**config.mk**
```make
export PLATFORM = asap7
export DESIGN_NAME = cb_cfg_loader_flat
export DESIGN_NICKNAME = d
export VERILOG_FILES = /design/src/rtl/cb_cfg_loader_if.sv /design/src/rtl/cb_cfg_loader.sv /design/src/flat_wrapper.sv
export SDC_FILE = /design/constraint.sdc
export NUM_CORES = 1
export LEC_CHECK = 0
export BUFFER_PORTS_ARGS = -buffer_cell BUFx2_ASAP7_75t_R
export CORE_MARGIN = 1.2
export CORE_UTILIZATION = 56
export CORNER = BC
export CTS_BUF_LIST = BUFx8_ASAP7_75t_R BUFx16f_ASAP7_75t_R
export CTS_CLUSTER_SIZE = 24
export DETAILED_ROUTE_END_ITERATION = 6
export PLACE_DENSITY = 0.81
export SLEW_MARGIN = 30
export SYNTH_ARGS = -nofsm -noshare
export SYNTH_HDL_FRONTEND = slang
export SYNTH_SLANG_ARGS = --single-unit
```
**constraint.sdc**
```tcl
# times in ps, capacitances in fF
create_clock -name clb_clk -period 960 [get_ports clb_clk]
set_input_delay 96 -clock clb_clk [delete_from_list [all_inputs] [get_ports clb_clk]]
set_output_delay 96 -clock clb_clk [all_outputs]
set_load 5 [all_outputs]
```
**src/rtl/cb_cfg_loader_if.sv**
```systemverilog
// Byte-stream configuration port: framed bytes over valid/ready plus a frame abort.
interface cb_cfg_loader_if;
  logic [7:0] cfg_data;
  logic       cfg_valid;
  logic       cfg_ready;
  logic       cfg_abort;

  modport master (output cfg_data, output cfg_valid, output cfg_abort, input  cfg_ready);
  modport slave  (input  cfg_data, input  cfg_valid, input  cfg_abort, output cfg_ready);
endinterface

```
**src/rtl/cb_cfg_loader.sv**
```systemverilog
// Assembles framed configuration bytes into a 69-bit shadow word, checks the frame and
// commits it atomically to one connection-block tile (or clears every tile).
module cb_cfg_loader #(
  parameter int NUM_TILES = 4,
  parameter int PROG_W    = 69
) (
  input  logic                          clb_clk,
  input  logic                          rst,
  cb_cfg_loader_if.slave                cfg,
  output logic [NUM_TILES*PROG_W-1:0]   prog_bus,
  output logic [NUM_TILES-1:0]          tile_en,
  output logic                          cfg_busy,
  output logic                          cfg_done,
  output logic                          cfg_err,
  output logic [1:0]                    err_code
);

  typedef enum logic [1:0] {S_IDLE, S_DATA, S_CSUM, S_COMMIT} state_t;

  localparam logic [1:0] OP_WRITE = 2'b01;
  localparam logic [1:0] OP_CLEAR = 2'b10;
  localparam logic [1:0] EC_NONE  = 2'b00;
  localparam logic [1:0] EC_OP    = 2'b01;
  localparam logic [1:0] EC_ADDR  = 2'b10;
  localparam logic [1:0] EC_CSUM  = 2'b11;
  localparam logic [6:0] TILES_W  = 7'(NUM_TILES);

  state_t                        r_state;
  logic [PROG_W-1:0]             r_shadow;
  logic [3:0]                    r_cnt;
  logic [7:0]                    r_xor;
  logic [5:0]                    r_addr;
  logic                          r_op_clear;
  logic                          r_pad_bad;
  logic [NUM_TILES*PROG_W-1:0]   r_prog_bus;
  logic [NUM_TILES-1:0]          r_tile_en;
  logic                          r_done;
  logic                          r_err;
  logic [1:0]                    r_err_code;

  logic                          w_ready;
  logic                          w_accept;
  logic [1:0]                    w_hdr_op;
  logic                          w_addr_ok;

  // Ready drops combinationally on abort so an aborting cycle never also moves a byte.
  assign w_ready   = (r_state != S_COMMIT) && !cfg.cfg_abort;
  assign w_accept  = cfg.cfg_valid && w_ready;
  assign w_hdr_op  = cfg.cfg_data[7:6];
  assign w_addr_ok = {1'b0, cfg.cfg_data[5:0]} < TILES_W;

  assign cfg.cfg_ready = w_ready;
  assign prog_bus      = r_prog_bus;
  assign tile_en       = r_tile_en;
  assign cfg_busy      = (r_state != S_IDLE);
  assign cfg_done      = r_done;
  assign cfg_err       = r_err;
  assign err_code      = r_err_code;

  always_ff @(posedge clb_clk or posedge rst) begin
    if (rst) begin
      // NOTE: the tile word store is reset too, so a reset tile never sees a stale program.
      r_state    <= S_IDLE;
      r_shadow   <= '0;
      r_cnt      <= '0;
      r_xor      <= '0;
      r_addr     <= '0;
      r_op_clear <= 1'b0;
      r_pad_bad  <= 1'b0;
      r_prog_bus <= '0;
      r_tile_en  <= '0;
      r_done     <= 1'b0;
      r_err      <= 1'b0;
      r_err_code <= EC_NONE;
    end else begin
      r_done <= 1'b0;
      r_err  <= 1'b0;

      if (r_state == S_COMMIT) begin
        // The commit always completes, even with cfg_abort raised in this cycle.
        if (r_op_clear) begin
          r_prog_bus <= '0;
          r_tile_en  <= '0;
        end else begin
          for (int t = 0; t < NUM_TILES; t++) begin
            if (r_addr == 6'(t)) begin
              r_prog_bus[t*PROG_W +: PROG_W] <= r_shadow;
              r_tile_en[t]                   <= 1'b1;
            end
          end
        end
        r_done   <= 1'b1;
        r_state  <= S_IDLE;
        r_cnt    <= '0;
        r_shadow <= '0;
      end else if (cfg.cfg_abort) begin
        r_state  <= S_IDLE;
        r_cnt    <= '0;
        r_shadow <= '0;
      end else if (w_accept) begin
        unique case (r_state)
          S_IDLE: begin
            if (w_hdr_op == OP_WRITE && w_addr_ok) begin
              r_state    <= S_DATA;
              r_addr     <= cfg.cfg_data[5:0];
              r_op_clear <= 1'b0;
              r_pad_bad  <= 1'b0;
              r_xor      <= cfg.cfg_data;
              r_cnt      <= 4'd1;
              r_err_code <= EC_NONE;
            end else if (w_hdr_op == OP_WRITE) begin
              r_err_code <= EC_ADDR;
              r_err      <= 1'b1;
            end else if (w_hdr_op == OP_CLEAR) begin
              r_state    <= S_CSUM;
              r_op_clear <= 1'b1;
              r_pad_bad  <= 1'b0;
              r_xor      <= cfg.cfg_data;
              r_cnt      <= 4'd1;
              r_err_code <= EC_NONE;
            end else begin
              r_err_code <= EC_OP;
              r_err      <= 1'b1;
            end
          end
          S_DATA: begin
            for (int k = 0; k < 8; k++) begin
              if (r_cnt == 4'(k + 1)) r_shadow[8*k +: 8] <= cfg.cfg_data;
            end
            if (r_cnt == 4'd9) begin
              r_shadow[68:64] <= cfg.cfg_data[4:0];
              r_pad_bad       <= |cfg.cfg_data[7:5];
              r_state         <= S_CSUM;
            end
            r_xor <= r_xor ^ cfg.cfg_data;
            r_cnt <= r_cnt + 4'd1;
          end
          S_CSUM: begin
            if (cfg.cfg_data == r_xor && !r_pad_bad) begin
              r_state <= S_COMMIT;
            end else begin
              r_state    <= S_IDLE;
              r_cnt      <= '0;
              r_shadow   <= '0;
              r_err_code <= EC_CSUM;
              r_err      <= 1'b1;
            end
          end
          default: r_state <= S_IDLE;
        endcase
      end
    end
  end

endmodule
```
**src/flat_wrapper.sv**
```systemverilog
// flat-port wrapper written by rule: the top's interface ports become plain ports
module cb_cfg_loader_flat 
#(
  parameter int NUM_TILES = 4,
  parameter int PROG_W    = 69
)
  (clb_clk, rst, prog_bus, tile_en, cfg_busy, cfg_done, cfg_err, err_code, cfg_cfg_data, cfg_cfg_valid, cfg_cfg_abort, cfg_cfg_ready);
  cb_cfg_loader_if cfg_i ();
  input  logic clb_clk;
  input  logic rst;
  output logic [NUM_TILES*PROG_W-1:0] prog_bus;
  output logic [NUM_TILES-1:0] tile_en;
  output logic cfg_busy;
  output logic cfg_done;
  output logic cfg_err;
  output logic [1:0] err_code;
  input wire logic [$bits(cfg_i.cfg_data)-1:0] cfg_cfg_data;
  input wire logic [$bits(cfg_i.cfg_valid)-1:0] cfg_cfg_valid;
  input wire logic [$bits(cfg_i.cfg_abort)-1:0] cfg_cfg_abort;
  output wire logic [$bits(cfg_i.cfg_ready)-1:0] cfg_cfg_ready;
  assign cfg_i.cfg_data = cfg_cfg_data;
  assign cfg_i.cfg_valid = cfg_cfg_valid;
  assign cfg_i.cfg_abort = cfg_cfg_abort;
  assign cfg_cfg_ready = cfg_i.cfg_ready;
  cb_cfg_loader #(.NUM_TILES(NUM_TILES), .PROG_W(PROG_W)) u_core (.clb_clk(clb_clk), .rst(rst), .cfg(cfg_i), .prog_bus(prog_bus), .tile_en(tile_en), .cfg_busy(cfg_busy), .cfg_done(cfg_done), .cfg_err(cfg_err), .err_code(err_code));
endmodule
```
==> results of run 1 <==
report_power, final:
| group | switching (W) | leakage, nW | internal, W |
|---|---|---|---|
| logic | 0.0000769 | 92.1 | 0.0000386 |
| clock network | 0.000204 | 7.93 | 0.000236 |
| registers | 0.0000271 | 38.8 | 0.000389 |
| total | 0.000308 | 139 | 0.000664 |
worst max-delay path, stage by stage, from the launching register on:
cell and delay [ps]:
DFFASRHQNx1 51, INVx2 52, BUFx3 54, OA21x2 92
BUFx6f 36, NOR2x1 23, AO21x1 21
cell families after synthesis:
logic type	Yosys count	synth area share
flip-flops	375	0.567
AND/OR/NAND/NOR	492	0.177
AO/OA/AOI/OAI	401	0.161
XOR/XNOR	9	0.00610
other	1	0.000174
buffers and inverters	427	0.0889
cells in the final DEF (no fill, tap or decap), types with 7 or more instances in the layout:
master	n
BUFx2	297
TIEHIx1	375
NAND2x2	8
AND3x1	80
BUFx8	49
BUFx16f	8
OR3x1	25
INVx1	346
OAI21x1	7
AOI21x1	64
NOR3x1	8
NAND2x1	14
AND4x1	7
DFFASRHQNx1	375
NOR2x1	334
OA21x2	17
AO21x1	262
OAI22x1	35
AND2x2	7
OA211x2	9
sequential cells by signal, summed over array words and instances (netlist names):
| name | cells |
|---|---|
| u_core.r_state | 2 |
| u_core.r_pad_bad | 1 |
| u_core.err_code | 2 |
| u_core.r_shadow | 69 |
| u_core.r_xor | 8 |
| u_core.cfg_err | 1 |
| u_core.tile_en | 4 |
| u_core.prog_bus | 276 |
| u_core.r_addr | 6 |
| u_core.r_cnt | 4 |
| u_core.r_op_clear | 1 |
| u_core.cfg_done | 1 |
routing by layer:
metal / track usage / wire [µm]
M2: 0.283 / 1900
M3: 0.242 / 2750
M4: 0.0308 / 715
M5: 0.0290 / 197
M6: 0 / 0
M7: 0 / 0
final cells by class:
cell class	instances	area, µm²	area share
flip-flops and latches	375	142	0.476
well taps	154	4.49	0.0150
repair buffers	315	25.4	0.0849
multi-input cells	902	86.3	0.289
tie cells	375	16.4	0.0549
inverters	330	14.5	0.0484
clock buffers	49	8.57	0.0287
clock inverters	23	1.09	0.00366
final timing paths:
path	startpoint	to	slack [ps]	cells after the start
hold / removal	rst	u_core.prog_bus[242]	36	2
max in group asynchronous	rst	u_core.prog_bus[75]	698	5
hold reg to reg	u_core.r_shadow[68]	u_core.r_shadow[68]	39	1
setup / recovery	u_core.r_op_clear	u_core.prog_bus[67]	473	6
setup reg to reg	u_core.r_op_clear	u_core.prog_bus[67]	473	6
min in group clb_clk	u_core.r_shadow[68]	u_core.r_shadow[68]	39	1
per-stage QoR:
step	setup WS [ps]	power (W)	area, µm²	util	std cells
floorplan	145	0.000526	267	-	2079
global placement	555	0.000535	287	0.653	2443
detailed placement	547	0.000538	287	0.655	2445
CTS	546	0.000973	297	0.677	2517
global route	474	0.00100	299	0.681	2523
finish	473	0.000972	299	0.681	2523
==> flow_summary.json, run 1 <==
{
  "relSlewSlack": 0.0568,
  "cts_setup_buffers": 0,
  "cap_violations": 0,
  "drt_iter0_drc": 468,
  "hp-class": "input port to asynchronous set/reset pin",
  "place_hpwl_mm": 3.88,
  "fp-row-count": 77,
  "start_kind": "register",
  "syn_avg_cell_area_um2": 0.147,
  "rsz0062_at_grt": "false",
  "io_pins": 298,
  "outcome": "complete, no violations",
  "overflow": 0,
  "setup_viol": 0,
  "fin_crit_sh": 0.507,
  "cts-resized-gates": 0,
  "ys_types": 32,
  "crit_path_end_kind": "register",
  "syn_inst": 1705,
  "grt_pass1_wl_mm": 8.67,
  "ys_top_cells_by_area": "DFFASRHQNx1, NOR2x1, AO21x1, INVx1, AOI21x1",
  "ys.flop_type": "DFFASRHQNx1",
  "drc": 0,
  "cts_tree": "built",
  "ir_drop_mv": 1.68,
  "grt_usage": 0.119,
  "cts_buffers": 42,
  "wl_mm": 5.56,
  "fmax_ghz": 2.06,
  "port_buffers": 297,
  "worstSkewPairLatency_ps": 64,
  "fin_hold_ws_ps": 35.8,
  "num-nets-final": 2353,
  "maxSlewViolCount": 0,
  "area.growth.synth_to_final_pct": 19.2,
  "drtAntennaViolNets": 0,
  "yosysMostFrequentCell": "DFFASRHQNx1",
  "yosys.area.top_type": "DFFASRHQNx1",
  "synth_commonest_cells": "DFFASRHQNx1, NOR2x1, INVx1, AO21x1, AND3x1",
  "coreArea_um2": 439,
  "drive_gt1_frac": 0.177,
  "gp_congestion": 0.570,
  "die_w_um": 23.6,
  "grt_pass1_vias": 15823,
  "cts_sinks": 375,
  "htree_levels": 2,
  "die_h_um": 23.6,
  "vias_per_cell": 6.86,
  "ys_seq_area_frac": 0.567,
  "synth_top_area_share": 0.567,
  "initial_utilization": 0.571,
  "wire_per_inst_um": 2.20,
  "clk_pin_slew_ps": 12,
  "yosysWarningCount": 1,
  "tightest_slew_ps": 302,
  "arrival_ps": 544,
  "hold_viol_final": 0,
  "drtPass1Iterations": 4,
  "finalSetupTns_ps": 0,
  "antennaDiodeCount": 0,
  "vias": 17310,
  "die_area_um2": 555,
  "finClkSkew_ps": 3.45,
  "critPathMaxFanout": 69,
  "syn_area_um2": 251,
  "cp.required_ps": 1018,
  "cts_buffer_depth": 3,
  "powerDensity_nw_per_um2": 3250,
  "cts_hold_buf": 0,
  "ys_seq_elements": 375,
  "min_period_ps": 487,
  "crit_type": "register to register",
  "clock-root-buffer": "BUFx8",
  "grt_max_degree": 117,
  "async_flop_share": 1.00,
  "p_leak_nw": 139,
  "fillers": 2240
}
Note: power is estimated with default switching activity, not from simulation.
==> inputs of run 2 (changes only) <==
Settings changed: CORE_UTILIZATION 56 to 52, PLACE_DENSITY 0.81 to 0.79.
Clock period 960 ps to 430 ps, I/O delays scaled along.
==> run 2 against run 1 <==
Net effect:
- clock skew up 4.9 ps
- via count down 0.89%
- fmax up 45%
- final cell count down 0.59%
- routed wire length up 0.59%
- total power up 120%
- sequential power up 120%
- largest cell class unchanged
==> flow_summary.json, run 2 (synthesis gave the netlist of run 1 again) <==
{
  "grt_usage": 0.110,
  "vias": 17156,
  "fp-row-count": 80,
  "vias_per_cell": 6.84,
  "initial_utilization": 0.531,
  "io_pins": 298,
  "cts_setup_buffers": 0,
  "fmax_ghz": 2.98,
  "grt_max_degree": 93,
  "final_cell_mix": "DFFASRHQNx1, TIEHIx1, NOR2x1",
  "hold_viol_final": 0,
  "powerDensity_nw_per_um2": 7060,
  "fin_ws_ps": 94.2,
  "grt_pass1_vias": 15359,
  "clock-root-buffer": "BUFx8",
  "ir_drop_mv": 5.30,
  "htree_levels": 1,
  "finClkSkew_ps": 8.35,
  "setup_viol": 0,
  "start_kind": "register",
  "wire_per_inst_um": 2.23,
  "drive_gt1_frac": 0.175,
  "crit_type": "register to register",
  "min_period_ps": 336,
  "antennaDiodeCount": 0,
  "drc": 0,
  "tightest_slew_ps": 182,
  "drtAntennaViolNets": 0,
  "port_buffers": 297,
  "drt_iter0_drc": 497,
  "arrival_ps": 397,
  "reg2reg_slack_ps": 94,
  "relSlewSlack": 0.430,
  "die_w_um": 24.4,
  "cp.required_ps": 491,
  "critPathMaxFanout": 47,
  "power_w": 0.00210,
  "cap_violations": 0,
  "p_leak_nw": 138,
  "area.growth.synth_to_final_pct": 18.5,
  "worstSkewPairLatency_ps": 70,
  "seq_area_um2": 142,
  "drtPass1Iterations": 4,
  "cts_buffers": 20,
  "hp-class": "input port to register",
  "gp_congestion": 0.566,
  "place_hpwl_mm": 4.07,
  "wl_mm": 5.59,
  "cts_tree": "built",
  "largest_reg_flops": 276,
  "finalSetupTns_ps": 0,
  "maxSlewViolCount": 0,
  "num-nets-final": 2347,
  "cts_sinks": 375,
  "rsz0062_at_grt": "false",
  "fin_crit_sh": 0.781,
  "coreArea_um2": 472,
  "cts_buffer_depth": 3,
  "multi_input_area_um2": 86.3,
  "final_util": 0.629,
  "crit_path_end_kind": "register",
  "grt_pass1_wl_mm": 8.56,
  "dpl_worst_slack_ps": 105,
  "fin_hold_ws_ps": 4.26,
  "fillers": 2420,
  "outcome": "complete, no violations",
  "die_h_um": 24.4,
  "clk_pin_slew_ps": 19,
  "die_area_um2": 594,
  "overflow": 0
}
-- run 2: cell count changes in the layout (fill, tap and decap cells not counted), sizes merged --
| cell | before | now |
|---|---|---|
| INV | 353 | 340 |
| BUF | 364 | 356 |
-- run 2: metrics by stage --
stage / cell area, µm² / cells
5_1_grt: 297 / 2508
3_3_place_gp: 289 / 2466
3_5_place_dp: 289 / 2466
6_report: 297 / 2508
2_1_floorplan: 267 / 2079
4_1_cts: 297 / 2507
-- run 2: worst paths after layout --
| check | cells after the start | end | start |
|---|---|---|---|
| worst max register to register | 6 | u_core.r_shadow[29] | u_core.r_state[1] |
| min in group asynchronous | 4 | u_core.prog_bus[42] | rst |
| max in group asynchronous | 6 | u_core.r_shadow[13] | rst |
| worst min-delay path | 3 | u_core.r_xor[5] | cfg_cfg_data[5] |
| worst max-delay path | 6 | u_core.r_shadow[29] | u_core.r_state[1] |
| worst min register to register | 1 | u_core.r_shadow[68] | u_core.r_shadow[68] |
-- run 2: layout make-up --
cell class / count / area share
Sequential cell: 375 / 0.478
Multi-Input combinational cell: 902 / 0.290
Timing Repair Buffer: 331 / 0.0863
Tie cell: 375 / 0.0552
Inverter: 330 / 0.0488
Clock buffer: 25 / 0.0235
Tap cell: 160 / 0.0157
Clock inverter: 10 / 0.00196
-- run 2: routing by layer --
metal,GRT usage,wire length [µm]
M4,0.0236,676
M2,0.277,2020
M5,0.0182,159
M7,0,0
M3,0.224,2730
M6,0,0
-- run 2: power breakdown --
| group | leakage, nW | total, W | switching (W) | internal [W] |
|---|---|---|---|---|
| Combinational | 91.8 | 0.000259 | 0.000173 | 0.0000856 |
| Sequential | 38.8 | 0.000928 | 0.0000615 | 0.000866 |
| Clock | 7.26 | 0.000912 | 0.000448 | 0.000464 |
| Total | 138 | 0.00210 | 0.000682 | 0.00142 |
-- run 2: timing repair --
action	CTS	global route
hold buffers	6	0
hold endpoints to repair	20	0
gates resized for setup	0	0
-- run 2: worst max-delay path, stage by stage, from the launching register on --
cell and delay [ps]:
DFFASRHQNx1 79, NOR2x1 54, OR3x1 28, OA31x2 62, BUFx3 47, NAND2x2 28, AOI21x1 10
==> inputs of run 3 (changes only) <==
Settings changed: ABC_AREA from default to 1, CORE_UTILIZATION 52 to 53, PLACE_DENSITY 0.79 to 0.8.
Clock period 430 ps to 300 ps, I/O delays scaled along.
==> run 3 against run 2 <==
Net effect:
- first-iteration DRC count fell by 8.2%
- setup slack worse by 70 ps
- clock skew grew 0.33 ps
- count of clock-buffer cells in the layout unchanged
- design area is 6.0% higher
- register-to-register slack got worse by 70 ps
- non-clock buffer count up 21
==> flow_summary.json, run 3 <==
{
  "wire_per_inst_um": 2.19,
  "area.growth.synth_to_final_pct": 17.7,
  "min_period_ps": 275,
  "syn_avg_cell_area_um2": 0.142,
  "fillers": 2493,
  "ir_drop_mv": 6.67,
  "maxSlewViolCount": 0,
  "cts-resized-gates": 0,
  "final_util": 0.635,
  "cp.required_ps": 350,
  "io_pins": 298,
  "async_flop_share": 1.00,
  "rsz0062_at_grt": "false",
  "final_cell_mix": "INVx1, DFFASRHQNx1, TIEHIx1",
  "cts_tree": "built",
  "fmax_ghz": 3.63,
  "worstSkewPairLatency_ps": 70,
  "drtPass1Iterations": 4,
  "die_h_um": 24.9,
  "cap_violations": 0,
  "yosys.area.top_type": "DFFASRHQNx1",
  "yosysMostFrequentCell": "INVx1",
  "drc": 0,
  "htree_levels": 1,
  "wl_m4_um": 658,
  "antennaDiodeCount": 0,
  "wl_m2_mm": 2.07,
  "fp-row-count": 82,
  "outcome": "complete, no violations",
  "drtAntennaViolNets": 0,
  "port_buffers": 297,
  "m3_length_mm": 2.97,
  "powerDensity_nw_per_um2": 12100,
  "num-nets-final": 2527,
  "fin_crit_sh": 0.918,
  "initial_utilization": 0.539,
  "final_common_cell": "INVx1",
  "vias_per_cell": 6.81,
  "overflow": 0,
  "wl_mm": 5.88,
  "grt_usage": 0.113,
  "relSlewSlack": 0.294,
  "yosysWarningCount": 1,
  "die_area_um2": 619,
  "hp-class": "input port to register",
  "vias": 18330,
  "ys_seq_area_frac": 0.531,
  "cts_sinks": 375,
  "finClkSkew_ps": 8.68,
  "syn_area_um2": 268,
  "syn_inst": 1883,
  "multi_input_area_um2": 98.3,
  "place_hpwl_mm": 4.16,
  "cts_buffers": 20,
  "coreArea_um2": 496,
  "grt_pass1_wl_mm": 9.12,
  "drt_iter0_drc": 456,
  "fin_ws_ps": 24.7,
  "hold_viol_final": 0,
  "cts_buffer_depth": 3,
  "grt_pass1_vias": 16868,
  "critPathMaxFanout": 61,
  "start_kind": "register",
  "p_leak_nw": 153,
  "cts_setup_buffers": 0,
  "ys_seq_elements": 375,
  "grt_max_degree": 97,
  "synth_commonest_cells": "INVx1, DFFASRHQNx1, AO21x1, NOR2x1, AND3x1",
  "finalSetupTns_ps": 0,
  "setup_viol": 0,
  "die_w_um": 24.9,
  "dpl_worst_slack_ps": 40.4,
  "crit_path_end_kind": "register",
  "ys.flop_type": "DFFASRHQNx1",
  "arrival_ps": 326,
  "clk_pin_slew_ps": 16,
  "crit_type": "register to register",
  "clock-root-buffer": "BUFx8",
  "synth_top_area_share": 0.531,
  "ys_types": 33,
  "largest_reg_flops": 276,
  "drive_gt1_frac": 0.192,
  "ys_top_cells_by_area": "DFFASRHQNx1, AO21x1, NOR2x1, INVx1, AND3x1",
  "seq_area_um2": 142,
  "tightest_slew_ps": 226,
  "gp_congestion": 0.574
}
## run 3: power breakdown
part | switching (W) | leakage (nW) | internal (W) | total (W)
clock | 0.000645 | 7.26 | 0.000665 | 0.00131
sequential | 0.000114 | 38.2 | 0.00134 | 0.00145
combinational | 0.000730 | 108 | 0.000327 | 0.00106
total | 0.00149 | 153 | 0.00233 | 0.00382
## run 3: final timing paths
| kind | from | end | slack (ps) | cells past startpoint |
|---|---|---|---|---|
| min | cfg_cfg_data[5] | u_core.r_xor[5] | 3 | 4 |
| max | u_core.r_state[0] | u_core.prog_bus[37] | 25 | 6 |
| min reg2reg | u_core.r_pad_bad | u_core.r_pad_bad | 40 | 1 |
| max in group asynchronous | rst | u_core.r_addr[0] | 155 | 6 |
| max reg2reg | u_core.r_state[0] | u_core.prog_bus[37] | 25 | 6 |
| min in group asynchronous | rst | u_core.prog_bus[249] | 16 | 5 |
## run 3: cell families (layout without fill, tap and decap cells)
kind of cell,after synthesis,count (layout),synth area share
xor+xnor,8,8,0.00501
compound gates,409,409,0.147
flops,375,375,0.531
simple gates,573,573,0.215
buf+inv,517,787,0.102
other cells,1,375,0.000163
## run 3: what timing repair did
action,4_1_cts,5_1_grt
hold buffers,20,0
hold endpoints to repair,90,0
endpoints found under the setup margin,0,0
## run 3: layer usage
layer / up-vias / share of wire / GRT usage
M6: 0 / 0 / 0
M4: 215 / 0.11 / 0.0225
M7: - / 0 / 0
M1: 6634 / - / -
M5: 0 / 0.031 / 0.0205
M2: 10152 / 0.35 / 0.270
M3: 1329 / 0.51 / 0.239
## run 3: critical path, cell delays in order (launching register included)
cell and delay, ps:
DFFASRHQNx1 49, INVx2 28, NAND2x2 31, NOR2x1 32, AOI21x1 28, BUFx24 26
AO21x1 24
## run 3: area by class of cell
type                       count  area share
clock buffer                  25      0.0222
timing repair buffer         352      0.0892
multi-input combinational    990       0.312
tap                          164      0.0152
sequential                   375       0.451
tie                          375      0.0521
inverter                     401      0.0566
clock inverter                 9     0.00176
## run 3: metrics by stage
step / power (W) / cells / instance area, µm² / hold WS [ps]
2_1_floorplan: 0.00237 / 2257 / 284 / 32.9
3_3_place_gp: 0.00252 / 2637 / 306 / 38.8
3_5_place_dp: 0.00253 / 2637 / 306 / 38.6
4_1_cts: 0.00383 / 2691 / 315 / 0.190
5_1_grt: 0.00393 / 2691 / 315 / 1.42
6_report: 0.00382 / 2691 / 315 / 2.93
